[config.mk]
export PLATFORM = ihp-sg13g2
export DESIGN_NAME = game_ctrl_flat
export DESIGN_NICKNAME = d
export VERILOG_FILES = /design/src/rtl/game_pkg.sv /design/src/rtl/game_ctrl_if.sv /design/src/rtl/game_ctrl_btn_sync_edge.sv /design/src/rtl/game_ctrl.sv /design/src/flat_wrapper.sv
export SDC_FILE = /design/constraint.sdc
export NUM_CORES = 1
export LEC_CHECK = 0
export ABC_AREA = 1
export BUFFER_PORTS_ARGS = -buffer_cell sg13g2_buf_4
export CAP_MARGIN = 30
export CORE_ASPECT_RATIO = 1.2
export CORE_UTILIZATION = 25
export DETAILED_ROUTE_END_ITERATION = 10
export PLACE_DENSITY = 0.41
export SYNTH_ARGS = -nofsm -noshare
export SYNTH_HDL_FRONTEND = slang
export SYNTH_SLANG_ARGS = --single-unit
export TNS_END_PERCENT = 50
[constraint.sdc]
create_clock -name Clk -period 1.8 [get_ports Clk]
set_clock_uncertainty 0.15 [all_clocks]
set_input_delay 0.27 -clock Clk [delete_from_list [all_inputs] [get_ports Clk]]
set_output_delay 0.27 -clock Clk [all_outputs]
set_load 0.01 [all_outputs]
[src/rtl/game_pkg.sv]
// Shared definitions for the game sequencing stage: state encodings (also used
// by the LCD driver's gameStr indexing), display widths and button indices.
package game_pkg;

    localparam int TIME_W  = 7;
    localparam int POINT_W = 7;

    localparam int BTN_START = 0;
    localparam int BTN_HIT   = 1;
    localparam int BTN_MISS  = 2;
    localparam int BTN_N     = 3;

    typedef enum logic [1:0] {
        START     = 2'd0,
        GAMING    = 2'd1,
        GAME_OVER = 2'd2
    } game_state_t;

endpackage

[src/rtl/game_ctrl_if.sv]
// Button requests in, LCD/LED-facing game status out. The master side is the
// game controller; the slave side is the board/LCD environment.
interface game_ctrl_if;
    import game_pkg::*;

    logic               start_btn;
    logic               hit_btn;
    logic               miss_btn;
    logic [1:0]         gameState;
    logic [TIME_W-1:0]  timeNum;
    logic [POINT_W-1:0] point;
    logic               sec_tick;
    logic [POINT_W-1:0] hiscore;

    modport master (
        input  start_btn, hit_btn, miss_btn,
        output gameState, timeNum, point, sec_tick, hiscore
    );

    modport slave (
        output start_btn, hit_btn, miss_btn,
        input  gameState, timeNum, point, sec_tick, hiscore
    );

endinterface

[src/rtl/game_ctrl_btn_sync_edge.sv]
// Two-flop synchroniser for an asynchronous button level, followed by an edge
// flop; pulse is high for exactly one Clk cycle per press, however long held.
module btn_sync_edge (
    input  logic Clk,
    input  logic rst,
    input  logic btn,
    output logic pulse
);

    logic sync1_reg;
    logic sync2_reg;
    logic sync3_reg;

    always_ff @(posedge Clk) begin
        if (rst) begin
            sync1_reg <= 1'b0;
            sync2_reg <= 1'b0;
            sync3_reg <= 1'b0;
        end else begin
            sync1_reg <= btn;
            sync2_reg <= sync1_reg;
            sync3_reg <= sync2_reg;
        end
    end

    assign pulse = sync2_reg & ~sync3_reg;

endmodule

[src/rtl/game_ctrl.sv]
// Game sequencer: START/GAMING/GAME_OVER FSM, 1 Hz countdown and score.
// Define HISCORE_EN to keep a best-score register; otherwise hiscore reads 0.
module game_ctrl
    import game_pkg::*;
#(
    parameter int CLK_HZ    = 50000000,
    parameter int GAME_SEC  = 30,
    parameter int MAX_POINT = 99
) (
    input  logic        Clk,
    input  logic        rst,
    game_ctrl_if.master bus
);

    localparam int DIV_W = (CLK_HZ > 1) ? $clog2(CLK_HZ) : 1;
    localparam logic [DIV_W-1:0]   DIV_MAX   = DIV_W'(CLK_HZ - 1);
    localparam logic [TIME_W-1:0]  TIME_INIT = TIME_W'(GAME_SEC);
    localparam logic [POINT_W-1:0] POINT_MAX = POINT_W'(MAX_POINT);

    logic [BTN_N-1:0] btn_raw;
    logic [BTN_N-1:0] btn_ev;

    assign btn_raw[BTN_START] = bus.start_btn;
    assign btn_raw[BTN_HIT]   = bus.hit_btn;
    assign btn_raw[BTN_MISS]  = bus.miss_btn;

    genvar gi;
    generate
        for (gi = 0; gi < BTN_N; gi++) begin : g_btn
            btn_sync_edge u_sync (
                .Clk   (Clk),
                .rst   (rst),
                .btn   (btn_raw[gi]),
                .pulse (btn_ev[gi])
            );
        end
    endgenerate

    logic start_ev;
    logic hit_ev;
    logic miss_ev;
    assign start_ev = btn_ev[BTN_START];
    assign hit_ev   = btn_ev[BTN_HIT];
    assign miss_ev  = btn_ev[BTN_MISS];

    game_state_t        state_reg,  state_next;
    logic [TIME_W-1:0]  time_reg,   time_next;
    logic [POINT_W-1:0] point_reg,  point_next;
    logic [DIV_W-1:0]   div_reg,    div_next;
    logic               tick;
    logic               wrap;

    assign wrap = (div_reg == DIV_MAX);

    always_ff @(posedge Clk) begin
        if (rst) begin
            state_reg <= START;
            time_reg  <= TIME_INIT;
            point_reg <= '0;
            div_reg   <= '0;
        end else begin
            state_reg <= state_next;
            time_reg  <= time_next;
            point_reg <= point_next;
            div_reg   <= div_next;
        end
    end

    always_comb begin
        state_next = state_reg;
        time_next  = time_reg;
        point_next = point_reg;
        div_next   = div_reg;
        tick       = 1'b0;
        case (state_reg)
            START: begin
                div_next = '0;
                if (start_ev) begin
                    state_next = GAMING;
                    time_next  = TIME_INIT;
                    point_next = '0;
                end
            end
            GAMING: begin
                if (wrap) begin
                    div_next = '0;
                    tick     = 1'b1;
                    // The last second expiring ends the game on the same edge.
                    if (time_reg <= TIME_W'(1)) begin
                        time_next  = '0;
                        state_next = GAME_OVER;
                    end else begin
                        time_next = time_reg - 1'b1;
                    end
                end else begin
                    div_next = div_reg + 1'b1;
                end
                if (hit_ev && !miss_ev && (point_reg < POINT_MAX)) begin
                    point_next = point_reg + 1'b1;
                end else if (miss_ev && !hit_ev && (point_reg != '0)) begin
                    point_next = point_reg - 1'b1;
                end
            end
            GAME_OVER: begin
                div_next  = '0;
                time_next = '0;
                if (start_ev) begin
                    state_next = START;
                    time_next  = TIME_INIT;
                    point_next = '0;
                end
            end
            default: begin
                state_next = START;
                time_next  = TIME_INIT;
                point_next = '0;
                div_next   = '0;
            end
        endcase
    end

    assign bus.gameState = state_reg;
    assign bus.timeNum   = time_reg;
    assign bus.point     = point_reg;
    assign bus.sec_tick  = tick;

`ifdef HISCORE_EN
    logic [POINT_W-1:0] hiscore_reg;
    logic               was_over_reg;
    logic               over_first;

    assign over_first = (state_reg == GAME_OVER) && !was_over_reg;

    always_ff @(posedge Clk) begin
        if (rst) begin
            hiscore_reg  <= '0;
            was_over_reg <= 1'b0;
        end else begin
            was_over_reg <= (state_reg == GAME_OVER);
            if (over_first && (point_reg > hiscore_reg)) begin
                hiscore_reg <= point_reg;
            end
        end
    end

    assign bus.hiscore = hiscore_reg;
`else
    assign bus.hiscore = '0;
`endif

endmodule

[src/flat_wrapper.sv]
// flat-port wrapper written by rule: the top's interface ports become plain ports
module game_ctrl_flat import game_pkg::*;
#(
    parameter int CLK_HZ    = 50000000,
    parameter int GAME_SEC  = 30,
    parameter int MAX_POINT = 99
)
  (Clk, rst, bus_start_btn, bus_hit_btn, bus_miss_btn, bus_gameState, bus_timeNum, bus_point, bus_sec_tick, bus_hiscore);
  game_ctrl_if bus_i ();
  input  logic Clk;
  input  logic rst;
  input wire logic [$bits(bus_i.start_btn)-1:0] bus_start_btn;
  input wire logic [$bits(bus_i.hit_btn)-1:0] bus_hit_btn;
  input wire logic [$bits(bus_i.miss_btn)-1:0] bus_miss_btn;
  output wire logic [$bits(bus_i.gameState)-1:0] bus_gameState;
  output wire logic [$bits(bus_i.timeNum)-1:0] bus_timeNum;
  output wire logic [$bits(bus_i.point)-1:0] bus_point;
  output wire logic [$bits(bus_i.sec_tick)-1:0] bus_sec_tick;
  output wire logic [$bits(bus_i.hiscore)-1:0] bus_hiscore;
  assign bus_i.start_btn = bus_start_btn;
  assign bus_i.hit_btn = bus_hit_btn;
  assign bus_i.miss_btn = bus_miss_btn;
  assign bus_gameState = bus_i.gameState;
  assign bus_timeNum = bus_i.timeNum;
  assign bus_point = bus_i.point;
  assign bus_sec_tick = bus_i.sec_tick;
  assign bus_hiscore = bus_i.hiscore;
  game_ctrl #(.CLK_HZ(CLK_HZ), .GAME_SEC(GAME_SEC), .MAX_POINT(MAX_POINT)) u_core (.Clk(Clk), .rst(rst), .bus(bus_i));
endmodule
==> results of run 1 <==
metrics by stage:
step           cell area (µm²)  util (%)  hold WS (ps)  setup TNS, ps
6_report                  5815     31.49         94.04              0
3_3_place_gp              5498     29.77         98.18              0
3_5_place_dp              5498     29.77         97.76              0
2_1_floorplan             5138         -         96.36              0
5_1_grt                   5815     31.49         74.87         -504.6
4_1_cts                   5737     31.06         80.59              0
worst paths after layout:
path	startpoint	to	slack, ps	depth (start not counted)
max	u_core.div_reg[0]	u_core.div_reg[22]	70	13
min	bus_hit_btn	u_core.g_btn[1].u_sync.sync1_reg	90	2
max reg2reg	u_core.div_reg[0]	u_core.div_reg[22]	70	13
min reg2reg	u_core.g_btn[2].u_sync.sync1_reg	u_core.g_btn[2].u_sync.sync2_reg	110	1
synth_stat cells, drive strengths merged:
| master | count |
|---|---|
| xnor2 | 2 |
| nor2 | 42 |
| tielo | 1 |
| o21ai | 16 |
| and2 | 2 |
| nor2b | 15 |
| nand4 | 3 |
| nand3 | 19 |
| nor3 | 27 |
| a21o | 1 |
| a21oi | 26 |
| inv | 42 |
| and3 | 1 |
| nand2b | 4 |
| nor4 | 4 |
| tiehi | 1 |
| nand2 | 50 |
| nand3b | 3 |
| dfrbpq | 51 |
| buf | 12 |
| xor2 | 2 |
final cells by class:
cell class | instances | share of cell area (%)
flip-flops and latches | 51 | 43.03
multi-input cells | 217 | 33.20
repair buffers | 46 | 8.424
tie cells | 58 | 7.239
inverters | 42 | 3.994
clock buffers | 9 | 3.651
clock inverters | 5 | 0.4680
logic make-up after synthesis:
| family | count (synthesis) |
|---|---|
| xor gates and xnor gates | 4 |
| buffers and inverters | 54 |
| AOI/OAI and AO/OA | 43 |
| and+or+nand+nor | 170 |
| other | 2 |
| DFF | 51 |
power by group through the flow:
stage	clock network, mW	registers, mW	logic (mW)
finish	0.666	1.59	0.194
global route	0.741	1.59	0.220
CTS	0.699	1.59	0.192
detailed placement	0	1.60	0.191
global placement	0	1.60	0.190
floorplan	0	1.60	0.117
critical path, delay by kind of cell, from the launching register on:
kind	cells	cell delay [ps]
buffers and inverters	1	60
flip-flops	1	190
AO/OA/AOI/OAI	2	170
AND/OR/NAND/NOR	10	1030
cells in the final DEF, fill, tap and decap left out:
master	n
buf_4	21
nand2b_1	4
nand2_1	44
dfrbpq_1	49
nor4_1	4
o21ai_1	16
and2_1	2
nor2_1	39
nand4_1	3
xnor2_1	2
and3_1	1
a21oi_1	24
nand3b_1	3
buf_1	23
dfrbpq_2	2
buf_8	9
nand3_1	19
tielo	7
nor2b_1	12
nor3_1	24
buf_2	2
inv_1	45
tiehi	51
xor2_1	2
inv_2	2
nor3_2	3
a21oi_2	2
a21o_1	1
nor2b_2	3
nor2_2	3
nand2_2	6
routing by layer:
metal   share of wire (%)  vias up
Metal1                  -     1238
Metal2                 56      896
Metal3                 43       19
Metal4                1.1        0
Metal5                  0        -
what timing repair did:
item,4_1_cts,5_1_grt
setup buffers,0,6
setup endpoints to repair,0,29
gates resized for setup,0,10
hold buffers,0,0
==> results.md, run 1 <==
* Share of cells above drive strength 1 at 12.38%
* RePlAce Congestion at 0.4516
* Number of flip-flops in the largest register at 26
* Worst slack, placed at 28.84 ps
* Simple-Gate Fraction of Synth Area at 30.64%
* Lkg Pwr at 798.6 nW
* Pint at 2.023 mW
* Initial core utilization at 25.62%
* DIE WIDTH at 160.6 µm
* WP data arrival at 1640 ps
* RSZ-0062 raised after global routing: true
* Number of I/O port buffers at 21
* Post-Syn Area at 4732 µm²
* Metal3 wire length at 3.355 mm
* CORE AREA at 18470 µm²
* Vias in the first global route at 2140
* Layout Nets at 430
* FP Rows at 39
* Logic pwr share at 7.9%
* Cells after Synth at 324
* Fraction of synthesized area in multiplexers at 0%
* Fin. max-slew vios at 0
* Worst skew pair latency at 180 ps
* Avg Inst Size Synth at 14.60 µm²
* # IOs at 29
* Clock sinks at 51
* # Taps at 0
* GR Layer Usage Metal4 at 0%
* Fin cells at 428
* Largest family of logic cells by synthesized area: simple AND/OR/NAND/NOR gates
* Slew Limit Headroom at 88.10%
* GRT Total Usage at 3.803%
* Die area at 29820 µm²
* Clk pin slew, worst setup/hold paths at 30 ps
* Metal2 WL at 4.444 mm
* Via count at 2153
* Grt ovf at 0
* Req. time, crit path at 1710 ps
* GR Util Metal2 at 9.972%
* Antenna cell count at 0
* Area growth, synth to finish at 22.89%
* CTS Buffer Depth at 2
* Least-Margin Pin Slew at 298.3 ps
* Top area cells in the synthesized netlist: dfrbpq_1 53%, nand2_1 7.4%, nor2_1 6.1%, a21oi_1 5.0%, inv_1 4.7%
* Post-route ant nets at 0
* Initial DRC Count at 69
* Pin count of the biggest net entering global routing at 9
* Endpoints failing setup at 0
* Vias per inst at 5.030
* Period utilisation layout at 96.02%
* Fillers at 1287
* Metal4 WL at 84 µm
* Largest stage delay, worst path at 190 ps
* Yosys warning count at 1
* Max-fanout violation count at 0
* Die H at 185.7 µm
* Worst Hold Class: in -> reg
* Sw Share at 17.23%
* Worst setup EP type: flip-flop
* Sequential share of the synthesized area at 52.80%
* Area fraction in compound gates after synthesis at 8.321%
* CP Launch Type: flip-flop
* CTS tree: done
* Pre-antenna DRT Iters at 4
* Net Sw Power at 0.4214 mW
* DP HPWL at 6.115 mm
* Min cycle time layout at 1728 ps
* XOR/XNOR Fraction of Synth Area at 1.227%
* Clk network pwr share at 27.2%
* PnR worst setup slack at 71.65 ps
* Outcome: finished clean
* Final Power at 2.445 mW
* Power per cell area at 420.5 nW/µm²
* Crit-path cells: nand2_2 -> nor2b_2 -> nand2_2 -> nor2b_2 -> nand3_1 -> nor3_2 -> nand4_1 -> nor3_2 -> nand3_1 -> nor2_2 -> inv_2 -> o21ai_1 -> a21oi_1
* Worst ir drop on vdd at 14060 µV
* Initial antenna violation count at 0
* Wirelength, routed at 7.884 mm
* Routed WL per cell at 18.42 µm
* GR Util Metal3 at 5.772%
* Area of the multi-input gates at 1931 µm²
* Root Driver: buf_8
* Max-cap violations at 0
* Placed cell count at 408
* Post-synthesis register bit count at 51
* Crit path max fanout at 4
* Clock buffer count from CTS at 9
* Seq pwr share at 64.9%
* H-tree Lvls at 3
* CP Class: reg -> reg
* Crit-path slowest cell: dfrbpq_2
* Register area at 2502 µm²
* F_max at 578.6 MHz
* First-pass GRT wire length at 12.59 mm
* Endpoints failing hold at 0
* Most Crowded Layer GR: Metal2
* Synth cell types at 26
* Yosys top cell area share at 52.80%
* # DRC at 0
* Area leader, netlist: dfrbpq_1
Note: power is estimated with default switching activity, not from simulation.
==> run 2, diff against run 1 <==
--- a/config.mk
+++ b/config.mk
@@ -9,9 +9,10 @@
 export BUFFER_PORTS_ARGS = -buffer_cell sg13g2_buf_4
 export CAP_MARGIN = 30
 export CORE_ASPECT_RATIO = 1.2
-export CORE_UTILIZATION = 25
+export CORE_MARGIN = 22
+export CORE_UTILIZATION = 30
 export DETAILED_ROUTE_END_ITERATION = 10
-export PLACE_DENSITY = 0.41
+export PLACE_DENSITY = 0.48
 export SYNTH_ARGS = -nofsm -noshare
 export SYNTH_HDL_FRONTEND = slang
 export SYNTH_SLANG_ARGS = --single-unit
==> run 2 against run 1 <==
Against the previous run: the flow now finishes with violations (setup timing); critical endpoint is now u_core.div_reg[23]; largest power group unchanged; first-iteration DRC count grew 20%; design area shrank 1.7%; cell count is 0.93% lower; clock power decreased by 33%; count of clock-buffer cells in the layout is the same.
==> results.md, run 2 (same netlist as run 1, synthesis figures left out) <==
* Design Area, Final at 5717 µm² (was 5815 µm²)
* Die H at 181.6 µm (was 185.7 µm)
* Pin count of the biggest net entering global routing at 9 (unchanged)
* Fillers at 1047 (was 1287)
* Initial core utilization at 30.44% (was 25.62%)
* Metal3 wire length at 3.161 mm (was 3.355 mm)
* Register area at 2502 µm² (unchanged)
* F_max at 555.4 MHz (was 578.6 MHz)
* Hold-fix buffers at CTS at 0 (unchanged)
* CP Buf/Inv Count at 1 (unchanged)
* Largest stage delay, worst path at 210 ps (was 190 ps)
* Worst slack, placed at 57.78 ps (was 28.84 ps)
* Wirelength, routed at 7.679 mm (was 7.884 mm)
* Min cycle time layout at 1801 ps (was 1728 ps)
* Commonest non-fill, non-tap cell in the layout: tiehi (unchanged)
* CP Launch Type: flip-flop (unchanged)
* Die area at 28810 µm² (was 29820 µm²)
* # DRC at 0 (unchanged)
* Via count at 2112 (was 2153)
* WP data arrival at 1770 ps (was 1640 ps)
* Clock sinks at 51 (unchanged)
* Delay-heaviest family, CP: simple AND/OR/NAND/NOR gates (unchanged)
* CTS tree: done (unchanged)
* Outcome: complete, but fails checks (was finished clean)
* Max-fanout violation count at 0 (unchanged)
* Number of flip-flops in the largest register at 26 (unchanged)
* Clock buffer count from CTS at 9 (unchanged)
* H-tree Lvls at 3 (unchanged)
* RSZ-0062 raised after global routing: true (unchanged)
* Clk pin slew, worst setup/hold paths at 50 ps (was 30 ps)
* CTS Buffer Depth at 2 (unchanged)
* Slew Limit Headroom at 90.54% (was 88.10%)
* Lkg Pwr at 622.9 nW (was 798.6 nW)
* Worst Hold Class: in -> reg (unchanged)
* Metal4 WL at 42 µm (was 84 µm)
* RePlAce Congestion at 0.4885 (was 0.4516)
* Crit-path slowest cell: dfrbpq_2 (unchanged)
* Number of I/O port buffers at 21 (unchanged)
* DP HPWL at 5.877 mm (was 6.115 mm)
* Vias in the first global route at 2074 (was 2140)
* # Taps at 0 (unchanged)
* CORE AREA at 15550 µm² (was 18470 µm²)
* Antenna cell count at 0 (unchanged)
* Commonest cells after routing, fill and taps aside: 51 x tiehi, 49 x dfrbpq_1, 45 x nand2_1 (was 51 x tiehi, 49 x dfrbpq_1, 45 x inv_1)
* Worst skew pair latency at 240 ps (was 180 ps)
* Routed WL per cell at 18.11 µm (was 18.42 µm)
* Fin. max-slew vios at 0 (unchanged)
* PnR worst setup slack at -0.5113 ps (was 71.65 ps)
* Pre-antenna DRT Iters at 4 (unchanged)
* DIE WIDTH at 158.7 µm (was 160.6 µm)
* Vias per inst at 4.981 (was 5.030)
* Share of cells above drive strength 1 at 12.97% (was 12.38%)
* Post-route ant nets at 0 (unchanged)
* Least-Margin Pin Slew at 237.1 ps (was 298.3 ps)
* Worst setup EP type: flip-flop (unchanged)
* GRT Total Usage at 3.765% (was 3.803%)
* Worst ir drop on vdd at 4046 µV (was 14060 µV)
* Root Driver: buf_4 (was buf_8)
* Crit-path cells: nand2_2 -> nor2b_2 -> nand2_2 -> nor2b_2 -> nand3_1 -> nor3_2 -> nand4_1 -> nor3_2 -> nand3_1 -> nor2_2 -> inv_2 -> o21ai_1 -> a21oi_1 (unchanged)
* Placed inst area at 5465 µm² (was 5498 µm²)
* Req. time, crit path at 1770 ps (was 1710 ps)
* Power per cell area at 387.3 nW/µm² (was 420.5 nW/µm²)
* Area growth, synth to finish at 20.82% (was 22.89%)
* FP Rows at 36 (was 39)
* Period utilisation layout at 100.0% (was 96.02%)
* Max-cap violations at 0 (unchanged)
* First-pass GRT wire length at 12.33 mm (was 12.59 mm)
* Area of the multi-input gates at 1929 µm² (was 1931 µm²)
* Setup TNS at -0.5113 ps (was 0 ps)
* Metal2 WL at 4.469 mm (was 4.444 mm)
* Endpoints failing setup at 1 (was 0)
* # IOs at 29 (unchanged)
* Grt ovf at 0 (unchanged)
* Endpoints failing hold at 0 (unchanged)
* Layout Nets at 426 (was 430)
* CP Class: reg -> reg (unchanged)
* Initial antenna violation count at 0 (unchanged)
* Initial DRC Count at 83 (was 69)
* Failing checks: setup timing
* Crit path max fanout at 4 (unchanged)
[run 2: cell count changes in the layout (fill, tap and decap cells not counted), moves of 2 or more]
cell / previous run / this run
buf_4: 21 / 31
buf_8: 9 / 0
buf_1: 23 / 18
inv_1: 45 / 43
[run 2: per-layer routing]
metal / track usage, % / up-vias / share of wire (%)
Metal5: 0 / - / 0.065
Metal2: 9.976 / 863 / 58
Metal1: - / 1222 / -
Metal4: 0 / 2 / 0.55
Metal3: 5.624 / 25 / 41
[run 2: final cells by class]
| cell class | instances | share of cell area (%) |
|---|---|---|
| timing repair buffer | 42 | 8.188 |
| clock inverter | 5 | 0.4760 |
| tie | 58 | 7.363 |
| sequential | 51 | 43.76 |
| multi-input combinational | 217 | 33.74 |
| clock buffer | 9 | 2.285 |
| inverter | 42 | 4.189 |
[run 2: power breakdown]
part,switching [mW],internal (mW)
clock network,0.253,0.193
logic,0.110,0.0771
registers,0.0197,1.56
[run 2: per-stage QoR]
stage | util (%) | std cells | hold WS [ps] | total power [mW]
2_1_floorplan | - | 380 | 96.36 | 1.720
3_3_place_gp | 35.15 | 403 | 98.71 | 1.787
3_5_place_dp | 35.15 | 403 | 97.76 | 1.788
4_1_cts | 36.17 | 417 | 21.15 | 2.240
5_1_grt | 36.78 | 424 | 3.496 | 2.313
6_report | 36.78 | 424 | 34.59 | 2.215
[run 2: final timing paths]
kind,start,to,slack [ps],depth (start not counted)
worst min register to register,u_core.g_btn[1].u_sync.sync1_reg,u_core.g_btn[1].u_sync.sync2_reg,110,1
worst min-delay path,bus_hit_btn,u_core.g_btn[1].u_sync.sync1_reg,30,2
worst max register to register,u_core.div_reg[0],u_core.div_reg[23],-0.5,13
worst max-delay path,u_core.div_reg[0],u_core.div_reg[23],-0.5,13
[run 2: repair_timing]
item | in CTS | in global routing
setup buffers | 0 | 7
setup endpoints to repair | 1 | 32
pin swaps | 1 | 10
resized for setup | 0 | 14
==> run 3, diff against run 2 <==
--- a/config.mk
+++ b/config.mk
@@ -12,7 +12,6 @@
 export CORE_MARGIN = 22
 export CORE_UTILIZATION = 30
 export DETAILED_ROUTE_END_ITERATION = 10
-export PLACE_DENSITY = 0.48
 export SYNTH_ARGS = -nofsm -noshare
 export SYNTH_HDL_FRONTEND = slang
 export SYNTH_SLANG_ARGS = --single-unit
==> constraint.sdc (replaced) <==
create_clock -name Clk -period 1.8 [get_ports Clk]
set_clock_uncertainty 0.15 [all_clocks]
set_input_delay 0.27 -clock Clk [delete_from_list [all_inputs] [get_ports Clk]]
set_output_delay 0.27 -clock Clk [all_outputs]
set_load 0.005 [all_outputs]
==> run 3 against run 2 <==
Against the previous run: the flow still finishes with violations (setup timing); die area unchanged; register-to-register slack lost 40 ps; setup slack lost 35 ps; total power is 0.70% lower; sequential power hardly changed; critical path depth shrank 1; cell count rose by 0.24%; global-route usage barely moved; count of clock-buffer cells in the layout did not move; hold slack hardly changed; sequential share of layout area about the same; sequential cell count unchanged; critical path type unchanged; highest routed layer is now Metal4.
==> results.md, run 3 (same netlist as run 1, synthesis figures left out) <==
* Outcome: complete, but fails checks (unchanged)
* Failing checks: setup timing (unchanged)
* Root Driver: buf_4 (unchanged)
* Crit-path slowest cell: dfrbpq_2 (unchanged)
* Number of flip-flops in the largest register at 26 (unchanged)
* Crit Reg-Reg Startpoint: u_core.div_reg[0] (unchanged)
* Max-cap violations at 0 (unchanged)
* GRT Total Usage at 3.724% (was 3.765%)
* Vias in the first global route at 2214 (was 2074)
* Clock sinks at 51 (unchanged)
* Worst ir drop on vdd at 4456 µV (was 4046 µV)
* RePlAce Congestion at 0.5096 (was 0.4885)
* FP Rows at 36 (unchanged)
* Pin count of the biggest net entering global routing at 9 (unchanged)
* Initial core utilization at 30.44% (unchanged)
* CORE AREA at 15550 µm² (unchanged)
* Slew Limit Headroom at 89.08% (was 90.54%)
* Delay-heaviest family, CP: simple AND/OR/NAND/NOR gates (unchanged)
* Endpoints failing setup at 4 (was 1)
* Share of cells above drive strength 1 at 13.18% (was 12.97%)
* # IOs at 29 (unchanged)
* Die H at 181.6 µm (unchanged)
* Largest stage delay, worst path at 200 ps (was 210 ps)
* Fin. max-slew vios at 0 (unchanged)
* Crit path from: u_core.div_reg[0] (unchanged)
* Worst Hold Class: in -> reg (unchanged)
* WP data arrival at 1800 ps (was 1770 ps)
* Crit path to: u_core.div_reg[25] (was u_core.div_reg[23])
* Grt ovf at 0 (unchanged)
* Die area at 28810 µm² (unchanged)
* Min cycle time layout at 1836 ps (was 1801 ps)
* DP HPWL at 5.721 mm (was 5.877 mm)
* Placed inst area at 5438 µm² (was 5465 µm²)
* Commonest cells after routing, fill and taps aside: 51 x tiehi, 49 x dfrbpq_1, 45 x inv_1 (was 51 x tiehi, 49 x dfrbpq_1, 45 x nand2_1)
* Initial DRC Count at 68 (was 83)
* Worst slack, placed at 2.226 ps (was 57.78 ps)
* R2R Path End: u_core.div_reg[25] (was u_core.div_reg[23])
* Hold slack at 34.56 ps (was 34.59 ps)
* CP Class: reg -> reg (unchanged)
* Number of I/O port buffers at 21 (unchanged)
* Initial antenna violation count at 0 (unchanged)
* # Taps at 0 (unchanged)
* Clk pin slew, worst setup/hold paths at 50 ps (about the same)
* Setup TNS at -115.0 ps (was -0.5113 ps)
* Period utilisation layout at 102.0% (was 100.0%)
* Least-Margin Pin Slew at 273.9 ps (was 237.1 ps)
* Routed WL per cell at 17.43 µm (was 18.11 µm)
* Clock buffer count from CTS at 9 (unchanged)
* Vias per inst at 5.071 (was 4.981)
* Antenna cell count at 0 (unchanged)
* CTS Buffer Depth at 2 (unchanged)
* Max-fanout violation count at 0 (unchanged)
* Worst setup EP type: flip-flop (unchanged)
* Flop2flop setup slack at -40 ps (was -0.5 ps)
* Hold Startpoint: bus_miss_btn (was bus_hit_btn)
* DIE WIDTH at 158.7 µm (unchanged)
* Layout Nets at 427 (was 426)
* Crit path max fanout at 3 (was 4)
* Post-route ant nets at 0 (unchanged)
* Wirelength, routed at 7.407 mm (was 7.679 mm)
* Worst skew pair latency at 230 ps (was 240 ps)
* # DRC at 0 (unchanged)
* Via count at 2155 (was 2112)
* H-tree Lvls at 3 (unchanged)
* Design Area, Final at 5723 µm² (was 5717 µm²)
* First-pass GRT wire length at 12.67 mm (was 12.33 mm)
* Req. time, crit path at 1760 ps (was 1770 ps)
* Commonest non-fill, non-tap cell in the layout: tiehi (unchanged)
* Endpoints failing hold at 0 (unchanged)
* CP Depth at 12 (was 13)
* Area growth, synth to finish at 20.94% (was 20.82%)
* CP Launch Type: flip-flop (unchanged)
* CP Buf/Inv Count at 0 (was 1)
* CTS tree: done (unchanged)
* Power per cell area at 384.3 nW/µm² (was 387.3 nW/µm²)
* Pre-antenna DRT Iters at 4 (unchanged)
* Hold-fix buffers at CTS at 0 (unchanged)
* R2R depth at 12 (was 13)
* RSZ-0062 raised after global routing: true (unchanged)
* Lkg Pwr at 626.8 nW (was 622.9 nW)
* PnR worst setup slack at -35.92 ps (was -0.5113 ps)
* F_max at 544.7 MHz (was 555.4 MHz)
* Crit-path cells: nand2_2 -> nor2b_2 -> nand2_2 -> nor2b_2 -> nand3_1 -> nor3_2 -> nand4_1 -> nor3_2 -> nand3_1 -> nor3_2 -> nand3_1 -> a21oi_1 (was nand2_2 -> nor2b_2 -> nand2_2 -> nor2b_2 -> nand3_1 -> nor3_2 -> nand4_1 -> nor3_2 -> nand3_1 -> nor2_2 -> inv_2 -> o21ai_1 -> a21oi_1)
==> run 3: routing by layer <==
layer / wire length [µm] / GRT usage, % / vias to the layer above
Metal4: 158 / 0.06314 / 0
Metal1: - / - / 1224
Metal2: 4324 / 9.818 / 903
Metal5: 0 / 0 / -
Metal3: 2924 / 5.553 / 28
==> run 3: timing repair <==
item	CTS	global route
setup buffers	1	12
resized for setup	0	14
cloned	0	0
pin swaps	0	10
setup endpoints to repair	1	32
==> run 3: how the worst min path moves through the flow <==
stage,cells past startpoint,endpoint
after global routing,2,u_core.g_btn[2].u_sync.sync1_reg
after floorplan,1,u_core.g_btn[0].u_sync.sync2_reg
after global placement,1,u_core.g_btn[1].u_sync.sync2_reg
after detailed placement,1,u_core.g_btn[1].u_sync.sync2_reg
after CTS,2,u_core.g_btn[2].u_sync.sync1_reg
final,2,u_core.g_btn[2].u_sync.sync1_reg
==> run 3: area by class of cell <==
class	instances	area (µm²)
inverter	42	232.2
clock buffer	9	130.6
clock inverter	5	27.22
fill	1029	9823
sequential	51	2502
multi-input combinational	217	1941
timing repair buffer	43	468.1
tie	58	420.9
==> run 3: through the flow <==
stage | util, % | instances | power (mW)
after floorplan | - | 380 | 1.714
after global placement | 34.98 | 400 | 1.774
after detailed placement | 34.98 | 400 | 1.778
after CTS | 36.04 | 415 | 2.219
after global routing | 36.81 | 425 | 2.302
final | 36.81 | 425 | 2.199
==> run 3: report_power, final <==
group	internal, mW	total [mW]	switching [mW]
clock	0.193	0.436	0.243
sequential	1.56	1.58	0.0212
combinational	0.0772	0.180	0.103
total	1.83	2.20	0.367
